## config.mk

```make
export PLATFORM = asap7
export DESIGN_NAME = snake_game_ctrl
export DESIGN_NICKNAME = d
export VERILOG_FILES = /design/src/rtl/snake_game_ctrl.sv
export SDC_FILE = /design/constraint.sdc
export NUM_CORES = 1
export LEC_CHECK = 0
export BUFFER_PORTS_ARGS = -buffer_cell BUFx2_ASAP7_75t_R
export CORE_UTILIZATION = 45
export CORNER = TC
export DETAILED_ROUTE_END_ITERATION = 10
export PLACE_DENSITY = 0.64
export SYNTH_ARGS = -nofsm -noshare
export SYNTH_HDL_FRONTEND = slang
export SYNTH_SLANG_ARGS = --single-unit
```

## constraint.sdc

```tcl
# times in ps, capacitances in fF
create_clock -name VGA_clk -period 747 [get_ports VGA_clk]
set_clock_uncertainty 5 [all_clocks]
set_input_delay 74.7 -clock VGA_clk [delete_from_list [all_inputs] [get_ports VGA_clk]]
set_output_delay 74.7 -clock VGA_clk [all_outputs]
set_load 3 [all_outputs]
```

## src/rtl/snake_game_ctrl.sv

```systemverilog
// Snake game sequencer: run/pause/over FSM, move-tick generator with level-dependent
// period, 2-deep turn queue fed by button edges, and apple score/level counters.
module snake_game_ctrl #(
  parameter int unsigned TICK_BASE        = 2500000,
  parameter int unsigned TICK_STEP        = 250000,
  parameter int unsigned TICK_MIN         = 750000,
  parameter int unsigned APPLES_PER_LEVEL = 5
) (
  input  logic       VGA_clk,
  input  logic       SWRES,
  input  logic       BTNU,
  input  logic       BTND,
  input  logic       BTNL,
  input  logic       BTNR,
  input  logic       SWPAUSE,
  input  logic       got_apple,
  input  logic       collided,
  output logic       mv_tick,
  output logic [1:0] dir,
  output logic       grow,
  output logic [1:0] state,
  output logic [9:0] score,
  output logic [3:0] level
);

  typedef enum logic [1:0] {
    IDLE  = 2'b00,
    RUN   = 2'b01,
    PAUSE = 2'b10,
    OVER  = 2'b11
  } state_t;

  localparam logic [23:0] BASE_W   = 24'(TICK_BASE);
  localparam logic [23:0] STEP_W   = 24'(TICK_STEP);
  localparam logic [23:0] MIN_W    = 24'(TICK_MIN);
  localparam logic [23:0] SPAN_W   = BASE_W - MIN_W;
  localparam logic [7:0]  APL_LAST = 8'(APPLES_PER_LEVEL - 1);

  state_t      st, st_nxt;
  logic [3:0]  btn_prev;
  logic [3:0]  rise;
  logic        apple_prev;
  logic        press_vld;
  logic [1:0]  cand;
  logic [1:0]  ref_dir;
  logic        push_ok;
  logic [1:0]  q0, q1;
  logic [1:0]  qcnt;
  logic [23:0] cnt;
  logic [23:0] red;
  logic [23:0] period;
  logic [23:0] reload;
  logic [7:0]  sub;
  logic        run_go;
  logic        tick_now;
  logic        apple_hit;
  logic        push;
  logic        pop;

  assign state = st;

  // Bit order U, L, D, R gives the required press priority directly.
  assign rise      = {BTNU, BTNL, BTND, BTNR} & ~btn_prev;
  assign press_vld = |rise;

  always_comb begin
    cand = 2'b00;
    if (rise[3])      cand = 2'b01;
    else if (rise[2]) cand = 2'b10;
    else if (rise[1]) cand = 2'b11;
  end

  always_comb begin
    case (qcnt)
      2'd0:    ref_dir = dir;
      2'd1:    ref_dir = q0;
      default: ref_dir = q1;
    endcase
  end

  assign push_ok = press_vld && (qcnt != 2'd2) && (cand != ref_dir) &&
                   (cand != {~ref_dir[1], ref_dir[0]});

  // Subtrahend is compared against the headroom first so the subtraction never wraps.
  assign red    = 24'(level) * STEP_W;
  assign period = (red >= SPAN_W) ? MIN_W : (BASE_W - red);
  assign reload = period - 24'd1;

  assign run_go    = (st == RUN) && !collided;
  assign tick_now  = run_go && (cnt == '0);
  assign apple_hit = run_go && got_apple && !apple_prev;
  assign push      = ((st == IDLE) || run_go) && push_ok;
  assign pop       = tick_now && (qcnt != 2'd0);

  always_ff @(posedge VGA_clk or negedge SWRES) begin
    if (!SWRES) st <= IDLE;
    else        st <= st_nxt;
  end

  always_comb begin
    st_nxt = st;
    case (st)
      IDLE:    if (press_vld) st_nxt = RUN;
      RUN:     if (collided) st_nxt = OVER;
               else if (SWPAUSE) st_nxt = PAUSE;
      PAUSE:   if (collided) st_nxt = OVER;
               else if (!SWPAUSE) st_nxt = RUN;
      default: st_nxt = OVER;
    endcase
  end

  always_ff @(posedge VGA_clk or negedge SWRES) begin
    if (!SWRES) begin
      btn_prev   <= '0;
      apple_prev <= 1'b0;
      mv_tick    <= 1'b0;
      grow       <= 1'b0;
      dir        <= 2'b00;
      cnt        <= '0;
      q0         <= 2'b00;
      q1         <= 2'b00;
      qcnt       <= '0;
      score      <= '0;
      level      <= '0;
      sub        <= '0;
    end else begin
      btn_prev   <= {BTNU, BTNL, BTND, BTNR};
      apple_prev <= got_apple;
      mv_tick    <= tick_now;
      grow       <= apple_hit;

      if ((st == IDLE) && press_vld) cnt <= reload;
      else if (run_go)               cnt <= tick_now ? reload : cnt - 24'd1;

      if (pop) dir <= q0;

      if (st_nxt == OVER) begin
        qcnt <= '0;
      end else begin
        case ({push, pop})
          2'b10: begin
            if (qcnt == 2'd0) q0 <= cand;
            else              q1 <= cand;
            qcnt <= qcnt + 2'd1;
          end
          2'b01: begin
            q0   <= q1;
            qcnt <= qcnt - 2'd1;
          end
          2'b11:   q0 <= cand;
          default: ;
        endcase
      end

      if (apple_hit) begin
        if (score != 10'd999) score <= score + 10'd1;
        if (sub == APL_LAST) begin
          sub <= '0;
          if (level != 4'd15) level <= level + 4'd1;
        end else begin
          sub <= sub + 8'd1;
        end
      end
    end
  end

endmodule
```

## asap7_excerpts/config.mk

```make
# Excerpt of asap7/config.mk
# The design's config.mk overrides what is set with ?=.
export DONT_USE_CELLS          = *x1p*_ASAP7* *xp*_ASAP7*
export DONT_USE_CELLS          += SDF* ICG*
export IO_PLACER_H             ?= M4
export IO_PLACER_V             ?= M5
export MIN_ROUTING_LAYER       ?= M2
export MIN_CLK_ROUTING_LAYER   ?= M4
export MAX_ROUTING_LAYER       ?= M7
```

## asap7_excerpts/tech.lef

```lef
# Excerpt of asap7/lef/asap7_tech_1x_201209.lef
LAYER M2
  TYPE ROUTING ;
  DIRECTION HORIZONTAL ;
  WIDTH 0.018 ;
  PITCH 0.045 0.036 ;
END M2
LAYER M3
  TYPE ROUTING ;
  DIRECTION VERTICAL ;
  PITCH 0.036 ;
  WIDTH 0.018 ;
END M3
LAYER M4
  TYPE ROUTING ;
  DIRECTION HORIZONTAL ;
  PITCH 0.048 ;
  WIDTH 0.024 ;
END M4
LAYER M5
  TYPE ROUTING ;
  DIRECTION VERTICAL ;
  PITCH 0.048 ;
  WIDTH 0.024 ;
END M5
LAYER M6
  TYPE ROUTING ;
  DIRECTION HORIZONTAL ;
  PITCH 0.064 ;
  WIDTH 0.032 ;
END M6
LAYER M7
  TYPE ROUTING ;
  DIRECTION VERTICAL ;
  PITCH 0.064 ;
  WIDTH 0.032 ;
  TYPE ROUTING ;
  DIRECTION VERTICAL ;
END M7
# Excerpt of asap7/lef/asap7sc7p5t_28_R_1x_220121a.lef
SITE asap7sc7p5t
  CLASS CORE ;
  SIZE 0.054 BY 0.270 ;
END asap7sc7p5t
```

## asap7_excerpts/setRC.tcl

```tcl
# Excerpt of asap7/setRC.tcl
# Resistance in kohm and capacitance in fF, per um of wire. Final timing uses extracted values instead.
set_layer_rc -layer M2 -resistance 4.62311E-02 -capacitance 1.84542E-01
set_layer_rc -layer M3 -resistance 3.63251E-02 -capacitance 1.53955E-01
set_layer_rc -layer M4 -resistance 2.03083E-02 -capacitance 1.89434E-01
set_layer_rc -layer M5 -resistance 1.93005E-02 -capacitance 1.71593E-01
set_layer_rc -layer M6 -resistance 1.18619E-02 -capacitance 1.76146E-01
set_layer_rc -layer M7 -resistance 1.25311E-02 -capacitance 1.47030E-01
set_wire_rc -signal -resistance 3.23151E-02 -capacitance 1.73323E-01
set_wire_rc -clock -resistance 5.13971E-02 -capacitance 1.44549E-01
```

## asap7_excerpts/cells.lib

```liberty
/* Parts of the Liberty data used for synthesis and timing (excerpt, values as in the source). It
   holds, for a selection of cell families, the type with the most instances after synthesis of run
   1. Some cells of the worst setup path after synthesis of run 1 are included. Delay tables are
   given for some arcs of that path. Where several tables fit an arc's edges, the slowest sets its
   delay; tables that set no delay on this path are left out. The other tables are samples, cut to
   their first index points. All files have the units and conditions of the first. Other cells,
   attributes and tables are omitted. */
/* asap7/lib/NLDM/asap7sc7p5t_AO_RVT_TT_nldm_211120.lib.gz */
library (asap7sc7p5t_AO_RVT_TT_nldm_211120) {
  delay_model : table_lookup;
  capacitive_load_unit (1,ff);
  leakage_power_unit : "1pW";
  time_unit : "1ps";
  voltage_unit : "1V";
  input_threshold_pct_fall : 50;
  input_threshold_pct_rise : 50;
  nom_temperature : 25;
  nom_voltage : 0.7;
  output_threshold_pct_fall : 50;
  output_threshold_pct_rise : 50;
  slew_lower_threshold_pct_fall : 10;
  slew_lower_threshold_pct_rise : 10;
  slew_upper_threshold_pct_fall : 90;
  slew_upper_threshold_pct_rise : 90;
  operating_conditions (PVT_0P7V_25C) {
    process : 1;
    temperature : 25;
    voltage : 0.7;
  }
  power_lut_template (power_template_7x7_x1) {
    variable_1 : input_transition_time;
    variable_2 : total_output_net_capacitance;
  }
  cell (AO21x1_ASAP7_75t_R) {
    area : 0.08748;
    leakage_power () {
      value : 121.333;
    }
    pin (Y) {
      direction : output;
      function : "(A1 * A2) + (B)";
      internal_power () {
        related_pin : "B";
        when : "(!A1 * !A2)";
        rise_power (power_template_7x7_x1) {
          index_1 ("5, 10, 20");
          index_2 ("0.72, 1.44, 2.88");
          values ( \
            "0.101072, 0.105126, 0.108445", \
            "0.096912, 0.100737, 0.104178", \
            "0.092836, 0.0960597, 0.100402" \
          );
        }
      }
    }
    pin (A1) {
      direction : input;
      capacitance : 0.556025;
    }
    pin (A2) {
      direction : input;
      capacitance : 0.57002;
    }
    pin (B) {
      direction : input;
      capacitance : 0.570737;
    }
  }
}
/* asap7/lib/NLDM/asap7sc7p5t_INVBUF_RVT_TT_nldm_220122.lib.gz */
library (asap7sc7p5t_INVBUF_RVT_TT_nldm_211120) {
  cell (INVx1_ASAP7_75t_R) {
    area : 0.04374;
    leakage_power () {
      value : 51.1588;
    }
    pin (Y) {
      direction : output;
      function : "!A";
    }
    pin (A) {
      direction : input;
      capacitance : 0.619928;
    }
  }
}
/* asap7/lib/NLDM/asap7sc7p5t_OA_RVT_TT_nldm_211120.lib.gz */
library (asap7sc7p5t_OA_RVT_TT_nldm_211120) {
  lu_table_template (delay_template_7x7_x1) {
    variable_1 : input_net_transition;
    variable_2 : total_output_net_capacitance;
  }
  cell (OAI21x1_ASAP7_75t_R) {
    area : 0.11664;
    pin (Y) {
      direction : output;
      function : "(!A1 * !A2) + (!B)";
      timing () {
        related_pin : "B";
        timing_sense : negative_unate;
        timing_type : combinational;
        when : "(!A1 * A2)";
        cell_rise (delay_template_7x7_x1) {
          index_1 ("5, 10, 20, 40, 80, 160, 320");
          index_2 ("0.72, 1.44, 2.88, 5.76, 11.52, 23.04, 46.08");
          values ( \
            "5.88369, 7.38164, 10.3578, 16.1743, 27.6714, 50.6539, 96.2304", \
            "7.60253, 9.22537, 12.1412, 17.976, 29.5605, 52.441, 97.9558", \
            "10.0604, 12.2765, 15.8883, 21.7398, 33.3176, 56.1454, 101.611", \
            "13.3827, 16.5399, 21.5145, 29.0774, 40.9278, 63.4128, 109.339", \
            "17.9001, 22.2885, 29.1687, 39.7426, 55.1024, 79.0053, 123.973", \
            "23.9921, 30.0369, 39.4875, 54.3169, 75.889, 107.361, 154.853", \
            "32.6278, 40.5544, 53.4187, 73.6242, 103.975, 147.918, 211.22" \
          );
        }
      }
    }
    pin (A1) {
      direction : input;
      capacitance : 1.1124;
    }
    pin (A2) {
      direction : input;
      capacitance : 0.952497;
    }
    pin (B) {
      direction : input;
      capacitance : 1.25069;
    }
  }
}
/* asap7/lib/NLDM/asap7sc7p5t_SEQ_RVT_TT_nldm_220123.lib */
library (asap7sc7p5t_SEQ_RVT_TT_nldm_220123) {
  lu_table_template (delay_template_7x7) {
    variable_1 : input_net_transition;
    variable_2 : total_output_net_capacitance;
  }
  power_lut_template (passive_power_template_7x1) {
    variable_1 : input_transition_time;
  }
  cell (DFFASRHQNx1_ASAP7_75t_R) {
    area : 0.37908;
    leakage_power () {
      value : 288.555;
    }
    pin (QN) {
      direction : output;
      function : "IQN";
      timing () {
        related_pin : "CLK";
        timing_sense : non_unate;
        timing_type : rising_edge;
        cell_rise (delay_template_7x7) {
          index_1 ("5, 10, 20, 40, 80, 160, 320");
          index_2 ("0.72, 1.44, 2.88, 5.76, 11.52, 23.04, 46.08");
          values ( \
            "51.286, 56.4726, 65.0016, 79.1087, 103.387, 149.391, 240.437", \
            "53.0107, 58.1956, 66.7304, 80.8384, 105.117, 151.12, 242.151", \
            "56.3661, 61.5683, 70.0939, 84.197, 108.496, 154.343, 245.679", \
            "61.9452, 67.1315, 75.668, 89.7751, 114.05, 160.054, 251.087", \
            "69.8395, 75.034, 83.5705, 97.6775, 121.97, 167.944, 259.157", \
            "80.5917, 85.7686, 94.3048, 108.414, 132.658, 178.637, 269.669", \
            "94.6007, 99.7828, 108.309, 122.414, 146.703, 192.672, 283.54" \
          );
        }
      }
    }
    pin (CLK) {
      direction : input;
      capacitance : 0.462899;
      internal_power () {
        when : "(!D * !RESETN * !SETN * !QN)";
        rise_power (passive_power_template_7x1) {
          index_1 ("5, 10, 20");
          values ( \
            "0.267014, 0.264108, 0.259228" \
          );
        }
      }
    }
    pin (D) {
      direction : input;
      capacitance : 0.561679;
    }
    pin (RESETN) {
      direction : input;
      capacitance : 0.73979;
    }
    pin (SETN) {
      direction : input;
      capacitance : 1.07945;
    }
    ff (IQN,IQNN) {
      clear : "!SETN";
      clocked_on : "CLK";
      next_state : "!D";
      preset : "!RESETN";
    }
  }
}
/* asap7/lib/NLDM/asap7sc7p5t_SIMPLE_RVT_TT_nldm_211120.lib.gz */
library (asap7sc7p5t_SIMPLE_RVT_TT_nldm_211120) {
  cell (AND3x1_ASAP7_75t_R) {
    area : 0.08748;
    leakage_power () {
      value : 100.76;
    }
    pin (Y) {
      direction : output;
      function : "(A * B * C)";
    }
    pin (A) {
      direction : input;
      capacitance : 0.589755;
    }
    pin (B) {
      direction : input;
      capacitance : 0.553015;
    }
    pin (C) {
      direction : input;
      capacitance : 0.55229;
    }
  }
  cell (NAND2x1_ASAP7_75t_R) {
    area : 0.08748;
    leakage_power () {
      value : 91.2355;
    }
    pin (Y) {
      direction : output;
      function : "(!A) + (!B)";
    }
    pin (A) {
      direction : input;
      capacitance : 0.990183;
    }
    pin (B) {
      direction : input;
      capacitance : 0.990331;
    }
  }
}
```

Word level (Yosys, flattened, before mapping)
Cells that the tools add are included.
Storage, ports and cells
  bits in registers: 63
  input bits: 9
  output and inout bits: 20
  logic and storage cells: 86
Operators by class
  muxes and demuxes: 19
  add/subtract/negate cells: 8
  $lt $le $gt $ge: 1
  $mul: 1
  reductions and logical operators: 25
  bitwise logic cells: 5
  equality and inequality tests: 14
Operator list (number)
  24-bit 2-to-1 mux: 4
  24-bit by 1-bit subtractor with 24-bit output (second input constant): 2
  24-bit zero test: 1
  22-bit by 22-bit subtractor with 23-bit output (first input constant): 1
  22-bit by 21-bit greater-or-equal comparator with 1-bit output (second input constant): 1
  2-bit 2-to-1 mux: 10
  4-bit by 14-bit multiplier with 18-bit output (second input constant): 1
  2-bit one-hot mux with 3 select lines: 2
  10-bit by 1-bit adder with 10-bit output (second input constant): 1
  1-bit logical AND: 10
  10-bit inequality test (second input constant): 1
  3-bit AND reduction: 3
  8-bit by 1-bit adder with 8-bit output (second input constant): 1
  2-bit == test (second input constant): 4
  8-bit by 3-bit == test with 1-bit output (second input constant): 1
  8-bit 2-to-1 mux: 1
  2-bit one-hot mux with 2 select lines: 2
  2-bit by 1-bit == test with 1-bit output (second input constant): 3
  3-bit nonzero test: 2
  4-bit by 1-bit adder with 4-bit output (second input constant): 1
  4-bit bitwise AND: 1
  2-bit zero test: 2
  2-bit inequality test: 2
  2-bit inequality test (second input constant): 2
  other kinds (10): 14

Longest topological paths before layout
Gate-level depths: netlist of run 1.
  depth after elaboration: 12
  depth in mapped cells: 9
  depth with buffers taken out: 8

Least setup slack after synthesis of run 1
Ideal clock, no wire load.
  path kind: reg-to-reg
  start: register cnt[0]
  end: register cnt[20]
  required time: 713.8 ps
  clock period less this slack: 371.9 ps
  library setup time: 28.2 ps
  path buffers: 2
  setup slack: 375.1 ps
  cell stages (with the launch flop): 10
  arrival: 338.7 ps
  path through: DFFASRHQNx1 > AND5x2 > AND4x1 > BUFx6f > AND5x2 > BUFx4f > AND5x1 > AND3x1 > OAI21x1 > OAI21x1
On the way
  word-level cells in the longest chain between the ends: 5
Ends and longest elaborated chain
  start: declaration: RTL line 49  | logic [23:0] cnt;
  start signal: assignment: RTL line 132  | if ((st == IDLE) && press_vld) cnt <= reload;
  start signal: assignment: RTL line 133  | else if (run_go) cnt <= tick_now ? reload : cnt - 24'd1;
  parallel branches: the longest is 2 deep, another holds 24-bit by 1-bit subtractor with 24-bit output
  24-bit 2-to-1 mux * (2 in series): RTL line 133
  24-bit 2-to-1 mux *: RTL line 132
Mark *: on every way between the ends. The select of a mux whose other input is x is not followed.
A chain may end at the register's enable or synchronous reset.

Worst setup path after layout of run 1
  start: register st[0], in the netlist state[0]
  end: register cnt[22]
On the way
  word-level cells in the longest chain between the ends: 6
Ends and longest elaborated chain
  start: declaration: RTL line 39  | state_t st, st_nxt;
  start signal: assignment: RTL line 97  | else st <= st_nxt;
  2-bit by 1-bit == test with 1-bit output: RTL line 89  | assign run_go = (st == RUN) && !collided;
  1-bit logical AND: RTL line 89
  1-bit logical AND: RTL line 90  | assign tick_now = run_go && (cnt == '0);
  24-bit 2-to-1 mux (2 in series): RTL line 133
  24-bit 2-to-1 mux: RTL line 132
Parallel ways exist; a longest one is shown, timed or not. The select of a mux whose other input is x is not followed.

Use of the excerpt's cells after synthesis of run 1
Instances and area
  DFFASRHQNx1: number 63, area 23.882 um^2
  INVx1: number 42, area 1.837 um^2
  AO21x1: number 25, area 2.187 um^2
  NAND2x1: number 23, area 2.012 um^2
  AND3x1: number 19, area 1.662 um^2
  OAI21x1: number 13, area 1.516 um^2
  types not in the excerpt (34): number 172, area 20.266 um^2
  all cells: number 357, area 53.363 um^2

Cell delays on the worst setup path before layout of run 1
Ideal clock, no wire load.
Launch
  path kind: reg-to-reg
  launch clock arrival: 0.0 ps
Arcs
  DFFASRHQNx1: arc CLK->QN, transitions rise->rise, input slew 0.0 ps, fanout 6, load 4.60 fF, arc delay 71.7 ps
  AND5x2: arc A->Y, transitions rise->rise, input slew 53.6 ps, fanout 5, load 2.75 fF, arc delay 45.2 ps
  AND4x1: arc D->Y, transitions rise->rise, input slew 22.9 ps, fanout 1, load 1.20 fF, arc delay 35.2 ps
  BUFx6f: arc A->Y, transitions rise->rise, input slew 19.3 ps, fanout 7, load 6.01 fF, arc delay 22.1 ps
  AND5x2: arc C->Y, transitions rise->rise, input slew 13.3 ps, fanout 3, load 2.06 fF, arc delay 41.3 ps
  BUFx4f: arc A->Y, transitions rise->rise, input slew 19.8 ps, fanout 10, load 6.32 fF, arc delay 25.2 ps
  AND5x1: arc E->Y, transitions rise->rise, input slew 18.0 ps, fanout 3, load 2.13 fF, arc delay 48.0 ps
  AND3x1: arc C->Y, transitions rise->rise, input slew 29.0 ps, fanout 1, load 0.95 fF, arc delay 28.6 ps
  OAI21x1: arc A2->Y, transitions rise->fall, input slew 15.7 ps, fanout 1, load 1.25 fF, arc delay 11.9 ps
  OAI21x1: arc B->Y, transitions fall->rise, input slew 19.5 ps, fanout 1, load 0.56 fF, arc delay 9.5 ps
At the end point
  arrival: 338.7 ps
  required time: 713.8 ps
  setup slack: 375.1 ps

==> insert_results.sql, run 1 <==
INSERT INTO impl_metrics (metric_group, metric, value, unit) VALUES
('routing', 'wl_on_m2', '376', 'um'),
('setup_path', 'worstSetupStartpointType', 'flip-flop', ''),
('routing', 'm3_wire_len', '446', 'um'),
('synthesis', 'post_synth_cell_types', '40', ''),
('flow_run', 'maxCapViolations', '0', ''),
('synthesis', 'synthesized_area_divided_by_synthesized_cell_count', '0.149', 'um^2'),
('power', 'leakagePower', '50.5', 'nW'),
('setup_path', 'worstPathArrival', '465', 'ps'),
('floorplan', 'initial_utilization', '45.5', '%'),
('cts', 'clk_pin_slew_worst_paths', '20', 'ps'),
('global_routing', 'via_count_of_the_first_global_routing_pass', '3252', ''),
('sta', 'max_slew.worst_pin.slew', '197', 'ps'),
('setup_path', 'end_kind', 'flip-flop', ''),
('floorplan', 'floorplan.die.height', '12.9', 'um'),
('cts', 'postCtsSetupBuffers', '0', ''),
('placement', 'finalWeightedCongestion', '0.541', ''),
('routing', 'firstDrtPassIters', '4', ''),
('run_status', 'run_status', 'completed', ''),
('routing', 'finalWirelength', '906', 'um'),
('sta', 'finalSetupViolations', '0', ''),
('sta', 'fin_tns_setup', '0', 'ps'),
('cts', 'tritoncts', 'done', ''),
('routing', 'drt_first_iter_violations', '73', ''),
('floorplan', 'coreArea', '117', 'um^2'),
('cells_and_area', 'num-nets-final', '452', ''),
('hold_path', 'worstHoldPathType', 'in2reg', ''),
('cts', 'cts_num_sinks', '63', ''),
('synthesis', 'synthFlopType', 'DFFASRHQNx1', ''),
('cells_and_area', 'post-route-cell-area', '60.9', 'um^2'),
('cts', 'number_of_h_tree_levels', '3', ''),
('floorplan', 'die-area', '166', 'um^2'),
('sta', 'final_max_slew_viol_count', '0', ''),
('synthesis', 'synth-seq-cells', '63', ''),
('cts', 'cell_at_the_root_of_the_clock_tree', 'BUFx4', ''),
('cts', 'ctsLongestPathBuffers', '2', ''),
('sta', 'final.period_utilization', '56.8', '%'),
('cts', 'ctsHoldBuffers', '0', ''),
('synthesis', 'synthesized_cell_area', '53.4', 'um^2'),
('sta', 'hold_vio_cnt_final', '0', ''),
('floorplan', 'io_pins', '29', ''),
('placement', 'dpl-instance-area', '59.0', 'um^2'),
('cells_and_area', 'area_used_by_multi_input_combinational_logic', '26.0', 'um^2'),
('routing', 'post_drt_wl_per_cell', '1.72', 'um'),
('routing', 'drc', '0', ''),
('cells_and_area', 'antenna_cells', '0', ''),
('cells_and_area', 'layout.filler_cells', '630', ''),
('cells_and_area', 'drive_gt1_share', '27.7', '%'),
('floorplan', 'die-width', '12.9', 'um'),
('sta', 'timing.final.crit_period', '424', 'ps'),
('synthesis', 'proportion_of_synthesized_chip_area_in_sequential_cells', '44.8', '%'),
('routing', 'route.vias.total', '3487', ''),
('placement', 'hpwlAfterDp', '638', 'um'),
('routing', 'routed_vias_inst', '6.60', ''),
('global_routing', 'grt_max_degree', '64', ''),
('global_routing', 'grt_first_pass_wirelength', '1530', 'um'),
('cts', 'tritoncts.num_buffers', '9', ''),
('setup_path', 'cp.required', '787', 'ps'),
('synthesis', 'yosys_warnings', '1', ''),
('setup_path', 'worst-setup-path-type', 'reg2reg', ''),
('synthesis', 'postSynth.asyncResetShare', '100', '%'),
('sta', 'worst_slew_margin_rel', '38.5', '%'),
('global_routing', 'grt_remaining_overflow', '0', ''),
('setup_path', 'crit_fanout', '18', ''),
('floorplan', 'placement_rows', '40', ''),
('placement', 'port-buffer-count', '28', ''),
('routing', 'postRouteAntennaNets', '0', ''),
('sta', 'grt_setup_unrepaired', 'false', ''),
('power', 'power_density', '2680', 'nW/um^2'),
('cts', 'clkLatencyLatePin', '62', 'ps'),
('synthesis', 'synthCells', '357', ''),
('global_routing', 'global_route.usage.total', '7.09', '%'),
('cells_and_area', 'area_growth', '14.2', '%'),
('routing', 'wire_length_on_m4', '58', 'um'),
('power', 'irDropWorstVdd', '1.42', 'mV'),
('cells_and_area', 'area.sequential', '23.9', 'um^2'),
('sta', 'max_clock_freq', '2.36', 'GHz'),
('cts', 'cts-resized-gates', '0', '');
## registers in the layout (all words and copies together), names as in the netlist
| signal | cells |
|---|---|
| score | 10 |
| q0 | 2 |
| qcnt | 2 |
| apple_prev | 1 |
| mv_tick | 1 |
| state | 2 |
| level | 4 |
| grow | 1 |
| dir | 2 |
| q1 | 2 |
| sub | 8 |
| btn_prev | 4 |
| cnt | 24 |
## cell usage after synthesis (all sizes together), types with 2 or more instances
cell        n  area [um^2]
DFFASRHQN  63         23.9
INV        43         1.90
AO21       25         2.19
NAND2      23         2.01
AND2       19         1.72
AND3       19         1.66
OR3        18         1.57
BUF        16         1.53
XNOR2      16         2.58
OA21       15         1.53
AND4       13         1.33
OAI21      13         1.52
XOR2       10         1.60
AND5        9         1.75
NOR2        9        0.846
AOI21       7        0.816
OA211       6        0.700
AO32        5        0.583
OR2         5        0.525
OR4         4        0.408
AO22        3        0.408
NAND3       3        0.481
AO221       2        0.292
AOI211      2        0.350
MAJ         2        0.262
OAI22       2        0.292
OR5         2        0.233
## report_power, final
group / internal, mW / switching, mW
clock network: 0.0458 / 0.0353
registers: 0.0748 / 0.000276
logic: 0.00138 / 0.00566
total: 0.122 / 0.0412
## metrics by stage
step	total power [mW]	hold WS (ps)	util [%]	cells	setup slack, ps
floorplan	0.0810	47.5	-	419	375
global placement	0.0843	51.3	50.3	512	321
detailed placement	0.0844	53.6	50.3	512	316
CTS	0.165	7.57	52.0	528	325
global route	0.169	3.97	52.0	528	311
finish	0.163	9.24	52.0	528	323
## layout make-up
| class | instances | share of cell area [%] |
|---|---|---|
| Clock buffer | 15 | 3.04 |
| Sequential cell | 63 | 39.2 |
| Timing Repair Buffer | 29 | 3.49 |
| Tie cell | 63 | 4.52 |
| Clock inverter | 1 | 0.120 |
| Inverter | 43 | 3.11 |
| Multi-Input combinational cell | 234 | 42.7 |
| Tap cell | 80 | 3.83 |
## path summary, 6_finish.rpt
check	slack, ps	cells past startpoint	start	end
min reg2reg	53	1	cnt[23]$_DFFE_PN0P_	cnt[23]$_DFFE_PN0P_
min	9	1	BTNR	btn_prev[0]$_DFF_PN0_
max	323	7	state[0]$_DFF_PN0_	cnt[22]$_DFFE_PN0P_
min in group asynchronous	49	2	SWRES	dir[1]$_DFFE_PN0P_
max in group asynchronous	638	2	SWRES	sub[7]$_DFFE_PN0P_
max reg2reg	323	7	state[0]$_DFF_PN0_	cnt[22]$_DFFE_PN0P_
## critical path, stage by stage (launching register included)
cell and delay, ps:
DFFASRHQNx1 81, INVx2 20, AND3x1 86, OR2x2 74, AND4x1 45, AND5x2 46
XNOR2x1 24, AND2x4 22
## cells by family after synthesis
kind of cell | Yosys count | share of synthesized area [%]
compound gates | 82 | 16.9
simple gates | 124 | 23.5
xor+xnor | 26 | 7.84
flops | 63 | 44.8
buf+inv | 59 | 6.42
other cells | 1 | 0.0820
fa+ha+maj | 2 | 0.492
## per-layer routing
metal  global-route usage (%)  vias to the layer above  part of all wire [%]
M7                          0                        -                     0
M1                          -                     1343                     -
M3                       13.6                      129                    49
M5                       2.34                        0                   2.9
M6                          0                        0                     0
M2                       16.8                     1986                    42
M4                       2.19                       29                   6.4
## placed cells by master, fill, tap and decap left out, types with 10 or more instances in the layout
cell	count
AO21x1	25
AND4x1	13
AND2x2	18
OAI21x1	13
DFFASRHQNx1	63
OR3x1	18
BUFx2	30
AND3x1	19
TIEHIx1	63
INVx1	42
XOR2x2	10
OA21x2	15
XNOR2x2	15
NAND2x1	23
Note: power is estimated with default switching activity, not from simulation.
==> run 2, diff against run 1 <==
- clock period: 747 -> 430 ps (I/O delays scaled with it)
==> run 2 against run 1 <==
Compared with the run above:
- critical path depth unchanged
- sequential power is 73% higher
- clock-buffer cell count fell by 2
- first-iteration DRC count up 5.5%
- maximum frequency up 8.3%
- cell count increased by 2.7%
- sequential cell count unchanged
- sequential share of layout area fell by 0.65 points
- hold slack gained 1.9 ps
- global-route usage is 0.16 points higher
- clock power rose by 69%
- register-to-register slack got worse by 280 ps
- critical path type unchanged
==> insert_results.sql, run 2 (same netlist as run 1, synthesis figures left out) <==
INSERT INTO impl_metrics (metric_group, metric, value, unit) VALUES
('run_status', 'run_status', 'completed', ''),
('hold_path', 'min_delay_worst_endpoint', 'apple_prev$_DFF_PN0_', ''),
('sta', 'final.period_utilization', '91.1', '%'),
('cells_and_area', 'post-route-cell-area', '62.0', 'um^2'),
('routing', 'postRouteAntennaNets', '0', ''),
('routing', 'route.vias.total', '3580', ''),
('cells_and_area', 'antenna_cells', '0', ''),
('power', 'power_density', '4540', 'nW/um^2'),
('cts', 'tritoncts.num_buffers', '9', ''),
('cells_and_area', 'largestRegisters', 'cnt x24, score x10, sub x8', ''),
('cts', 'number_of_h_tree_levels', '3', ''),
('cells_and_area', 'fin_util', '52.8', '%'),
('cells_and_area', 'largest_register', 'cnt', ''),
('sta', 'setup_slack', '38.2', 'ps'),
('cts', 'postCtsSetupBuffers', '0', ''),
('sta', 'fin_tns_setup', '0', 'ps'),
('setup_path', 'end_kind', 'flip-flop', ''),
('floorplan', 'initial_utilization', '45.5', '%'),
('floorplan', 'die-area', '166', 'um^2'),
('global_routing', 'global_route.usage.total', '7.25', '%'),
('sta', 'finalSetupViolations', '0', ''),
('cts', 'cts_num_sinks', '63', ''),
('routing', 'finalWirelength', '944', 'um'),
('cells_and_area', 'mostFrequentLayoutCells', 'DFFASRHQNx1, TIEHIx1, INVx1', ''),
('hold_path', 'worstHoldPathType', 'in2reg', ''),
('setup_path', 'reg2reg_setup_slack', '38', 'ps'),
('setup_path', 'regToRegStartpoint', 'cnt[0]$_DFFE_PN0P_', ''),
('power', 'design_power_total', '0.281', 'mW'),
('sta', 'hold_vio_cnt_final', '0', ''),
('cts', 'ctsLongestPathBuffers', '2', ''),
('sta', 'timing.final.crit_period', '392', 'ps'),
('floorplan', 'coreArea', '117', 'um^2'),
('cts', 'tritoncts', 'done', ''),
('cts', 'clk_pin_slew_worst_paths', '22', 'ps'),
('setup_path', 'rr_worst_depth', '7', ''),
('hold_path', 'holdPathStages', '3', ''),
('routing', 'drt_first_iter_violations', '77', ''),
('cells_and_area', 'final-instance-count-excl-fill', '542', ''),
('cts', 'clkLatencyLatePin', '62', 'ps'),
('global_routing', 'via_count_of_the_first_global_routing_pass', '3329', ''),
('power', 'irDropWorstVdd', '2.06', 'mV'),
('cells_and_area', 'drive_gt1_share', '29.9', '%'),
('flow_run', 'maxCapViolations', '0', ''),
('setup_path', 'crit_fanout', '12', ''),
('placement', 'finalWeightedCongestion', '0.531', ''),
('routing', 'firstDrtPassIters', '3', ''),
('sta', 'max_slew.worst_pin.slew', '250', 'ps'),
('sta', 'hold_ws', '11.1', 'ps'),
('cts', 'cell_at_the_root_of_the_clock_tree', 'BUFx4', ''),
('cells_and_area', 'area_growth', '16.1', '%'),
('placement', 'post-place-ws', '43.1', 'ps'),
('sta', 'final_max_slew_viol_count', '0', ''),
('floorplan', 'io_pins', '29', ''),
('setup_path', 'worstPathArrival', '432', 'ps'),
('routing', 'drc', '0', ''),
('cells_and_area', 'layout.filler_cells', '652', ''),
('placement', 'port-buffer-count', '28', ''),
('placement', 'dpl-instance-area', '59.4', 'um^2'),
('routing', 'post_drt_wl_per_cell', '1.74', 'um'),
('floorplan', 'die-width', '12.9', 'um'),
('cells_and_area', 'num-nets-final', '466', ''),
('power', 'leakagePower', '51.9', 'nW'),
('setup_path', 'worstSetupStartpointType', 'flip-flop', ''),
('placement', 'hpwlAfterDp', '664', 'um'),
('floorplan', 'placement_rows', '40', ''),
('setup_path', 'cp.required', '470', 'ps'),
('cells_and_area', 'largest_reg_flops', '24', ''),
('floorplan', 'floorplan.die.height', '12.9', 'um'),
('setup_path', 'worst-setup-path-type', 'reg2reg', ''),
('sta', 'max_clock_freq', '2.55', 'GHz'),
('placement', 'place_inst', '516', ''),
('global_routing', 'grt_remaining_overflow', '0', ''),
('setup_path', 'critical_register_to_register_path_endpoint', 'cnt[22]$_DFFE_PN0P_', ''),
('global_routing', 'grt_max_degree', '55', ''),
('hold_path', 'min-delay-start', 'got_apple', ''),
('global_routing', 'grt_first_pass_wirelength', '1560', 'um'),
('sta', 'worst_slew_margin_rel', '21.8', '%'),
('sta', 'grt_setup_unrepaired', 'false', ''),
('routing', 'routed_vias_inst', '6.61', '');
[run 2: critical path, cell delays in order, from the launching register on]
cell and delay, ps:
DFFASRHQNx1 82, AND5x2 47, AND4x1 43, AND5x2 60, AND4x1 43, AND5x2 46, XNOR2x1 24, AND2x4 22
[run 2: worst max-delay path by stage]
stage / cells after the start / startpoint / to
final: 7 / cnt[0]$_DFFE_PN0P_ / cnt[22]$_DFFE_PN0P_
after CTS: 7 / cnt[0]$_DFFE_PN0P_ / cnt[22]$_DFFE_PN0P_
after global routing: 7 / cnt[0]$_DFFE_PN0P_ / cnt[22]$_DFFE_PN0P_
after global placement: 7 / cnt[0]$_DFFE_PN0P_ / cnt[22]$_DFFE_PN0P_
after detailed placement: 7 / cnt[0]$_DFFE_PN0P_ / cnt[22]$_DFFE_PN0P_
after floorplan: 9 / cnt[0]$_DFFE_PN0P_ / cnt[20]$_DFFE_PN0P_
[run 2: final cells by class]
class	count	area, um^2	area share [%]
well taps	80	2.33	3.77
repair buffers	43	3.21	5.18
clock buffers	13	1.60	2.59
tie cells	63	2.76	4.45
multi-input cells	234	26.0	42.0
inverters	43	1.90	3.06
flip-flops and latches	63	23.9	38.6
clock inverters	3	0.262	0.424
[run 2: where the power goes]
group	internal (mW)	switching (mW)
registers	0.130	0.000488
clock network	0.0722	0.0648
logic	0.00355	0.0102
total	0.206	0.0754
[run 2: timing repair]
| action | CTS | global route |
|---|---|---|
| hold buffers | 10 | 0 |
| endpoints found under the hold margin | 5 | 0 |
| gates resized for setup | 0 | 0 |
[run 2: per-layer routing]
metal	vias to the layer above	wire, um	global-route usage [%]
M1	1370	-	-
M2	2057	382	16.6
M3	126	470	14.2
M4	27	64	2.26
M5	0	26	2.63
M6	0	0	0
M7	-	0	0
==> run 3, diff against run 2 <==
- RECOVER_POWER: not set -> 50
==> run 3 against run 2 <==
Compared with the run above:
- sequential share of layout area hardly changed
- sequential cell count stayed put
- power hardly changed
- via count stayed put
- die area stayed put
- clock power hardly changed
- critical path type unchanged
- critical endpoint unchanged
==> insert_results.sql, run 3 (same netlist as run 1, synthesis figures left out) <==
INSERT INTO impl_metrics (metric_group, metric, value, unit) VALUES
('run_status', 'run_status', 'completed', ''),
('cts', 'cts_num_sinks', '63', ''),
('sta', 'grt_setup_unrepaired', 'false', ''),
('floorplan', 'coreArea', '117', 'um^2'),
('cells_and_area', 'drive_gt1_share', '29.9', '%'),
('sta', 'final.period_utilization', '91.1', '%'),
('setup_path', 'worstSetupStartpointType', 'flip-flop', ''),
('floorplan', 'io_pins', '29', ''),
('cts', 'number_of_h_tree_levels', '3', ''),
('global_routing', 'via_count_of_the_first_global_routing_pass', '3329', ''),
('global_routing', 'grt_remaining_overflow', '0', ''),
('global_routing', 'grt_max_degree', '55', ''),
('floorplan', 'floorplan.die.height', '12.9', 'um'),
('setup_path', 'crit_fanout', '12', ''),
('routing', 'wl_on_m2', '382', 'um'),
('placement', 'finalWeightedCongestion', '0.531', ''),
('cts', 'cts-resized-gates', '0', ''),
('cts', 'clkLatencyLatePin', '62', 'ps'),
('cts', 'clk_pin_slew_worst_paths', '22', 'ps'),
('sta', 'final_max_slew_viol_count', '0', ''),
('power', 'pwr-share-clk', '48.7', '%'),
('cells_and_area', 'antenna_cells', '0', ''),
('placement', 'post-place-ws', '43.1', 'ps'),
('power', 'share_comb_of_total_power', '4.9', '%'),
('power', 'seq_power_share', '46.4', '%'),
('floorplan', 'die-area', '166', 'um^2'),
('cts', 'ctsHoldBuffers', '10', ''),
('power', 'internal_power', '0.206', 'mW'),
('routing', 'firstDrtPassIters', '3', ''),
('floorplan', 'placement_rows', '40', ''),
('routing', 'post_drt_wl_per_cell', '1.74', 'um'),
('power', 'leakagePower', '51.8', 'nW'),
('cells_and_area', 'fin_util', '52.8', '%'),
('sta', 'timing.final.crit_period', '392', 'ps'),
('sta', 'worst_slew_margin_rel', '21.9', '%'),
('floorplan', 'initial_utilization', '45.5', '%'),
('cells_and_area', 'area_growth', '16.0', '%'),
('cts', 'postCtsSetupBuffers', '0', ''),
('power', 'switching_power', '0.0754', 'mW'),
('sta', 'finalSetupViolations', '0', ''),
('cts', 'cell_at_the_root_of_the_clock_tree', 'BUFx4', ''),
('sta', 'max_clock_freq', '2.55', 'GHz'),
('global_routing', 'grt_first_pass_wirelength', '1560', 'um'),
('flow_run', 'maxCapViolations', '0', ''),
('cells_and_area', 'layout.filler_cells', '653', ''),
('routing', 'top_layer_used', 'M5', ''),
('routing', 'drc', '0', ''),
('global_routing', 'global_route.usage.total', '7.25', '%'),
('cts', 'ctsLongestPathBuffers', '2', ''),
('floorplan', 'die-width', '12.9', 'um'),
('setup_path', 'cp.required', '470', 'ps'),
('routing', 'routed_vias_inst', '6.61', ''),
('cells_and_area', 'largest_reg_flops', '24', ''),
('placement', 'port-buffer-count', '28', ''),
('setup_path', 'worst-setup-path-type', 'reg2reg', ''),
('cts', 'tritoncts.num_buffers', '9', ''),
('setup_path', 'end_kind', 'flip-flop', ''),
('cells_and_area', 'mostFrequentLayoutCells', 'DFFASRHQNx1, TIEHIx1, INVx1', ''),
('power', 'power.share.switching', '26.8', '%'),
('power', 'power_density', '4540', 'nW/um^2'),
('power', 'irDropWorstVdd', '2.06', 'mV'),
('routing', 'wire_length_on_m4', '64', 'um'),
('sta', 'setup_slack', '38.2', 'ps'),
('routing', 'm3_wire_len', '470', 'um'),
('routing', 'finalWirelength', '944', 'um'),
('hold_path', 'worstHoldPathType', 'in2reg', ''),
('cts', 'tritoncts', 'done', ''),
('cells_and_area', 'largestRegisters', 'cnt x24, score x10, sub x8', ''),
('routing', 'route.vias.total', '3580', ''),
('setup_path', 'worstPathArrival', '432', 'ps'),
('cells_and_area', 'largest_register', 'cnt', ''),
('sta', 'fin_tns_setup', '0', 'ps'),
('cells_and_area', 'num-nets-final', '466', ''),
('placement', 'hpwlAfterDp', '664', 'um'),
('sta', 'hold_vio_cnt_final', '0', ''),
('routing', 'drt_first_iter_violations', '77', ''),
('sta', 'max_slew.worst_pin.slew', '250', 'ps'),
('routing', 'postRouteAntennaNets', '0', '');
run 3: cell types whose count changed in the layout (fill, tap and decap cells not counted):
cell,previous run,this run
BUFx2,39,41
BUFx3,5,3
run 3: metrics by stage:
| step | cell area (um^2) | power, mW | instances | hold slack (ps) |
|---|---|---|---|---|
| after floorplan | 56.1 | 0.141 | 419 | 16.8 |
| after global placement | 59.4 | 0.146 | 516 | 45.1 |
| after detailed placement | 59.4 | 0.147 | 516 | 45.4 |
| after CTS | 62.0 | 0.283 | 542 | 9.41 |
| after global routing | 61.9 | 0.291 | 542 | 6.22 |
| final | 61.9 | 0.281 | 542 | 11.1 |
run 3: cell type report:
class / instances / area (um^2) / share of cell area [%]
Tap cell: 80 / 2.33 / 3.77
Tie cell: 63 / 2.76 / 4.45
Inverter: 43 / 1.90 / 3.06
Timing Repair Buffer: 43 / 3.18 / 5.13
Sequential cell: 63 / 23.9 / 38.6
Clock inverter: 3 / 0.262 / 0.424
Clock buffer: 13 / 1.60 / 2.59
Multi-Input combinational cell: 234 / 26.0 / 42.0
run 3: critical path, cell delays in order, from the launching register on:
cell         delay (ps)
DFFASRHQNx1          82
AND5x2               47
AND4x1               43
AND5x2               60
AND4x1               43
AND5x2               46
XNOR2x1              24
AND2x4               22
run 3: power by group through the flow:
stage / registers (mW) / clock network, mW / logic [mW]
after global placement: 0.134 / 0 / 0.0121
after floorplan: 0.134 / 0 / 0.00638
after global routing: 0.130 / 0.146 / 0.0148
after detailed placement: 0.134 / 0 / 0.0122
after CTS: 0.130 / 0.139 / 0.0137
final: 0.130 / 0.137 / 0.0137
run 3: layer usage:
layer,vias up,GRT usage [%]
M1,1370,-
M2,2057,16.6
M3,126,14.2
M4,27,2.26
M5,0,2.63
M6,0,0
M7,-,0
run 3: worst paths after layout:
path	start	end	slack, ps	cells after the start
max	cnt[0]$_DFFE_PN0P_	cnt[22]$_DFFE_PN0P_	38	7
min	got_apple	apple_prev$_DFF_PN0_	11	3
max reg2reg	cnt[0]$_DFFE_PN0P_	cnt[22]$_DFFE_PN0P_	38	7
min reg2reg	cnt[23]$_DFFE_PN0P_	cnt[23]$_DFFE_PN0P_	51	1
max in group asynchronous	SWRES	cnt[12]$_DFFE_PN0P_	288	2
min in group asynchronous	SWRES	q1[0]$_DFFE_PN0P_	16	1
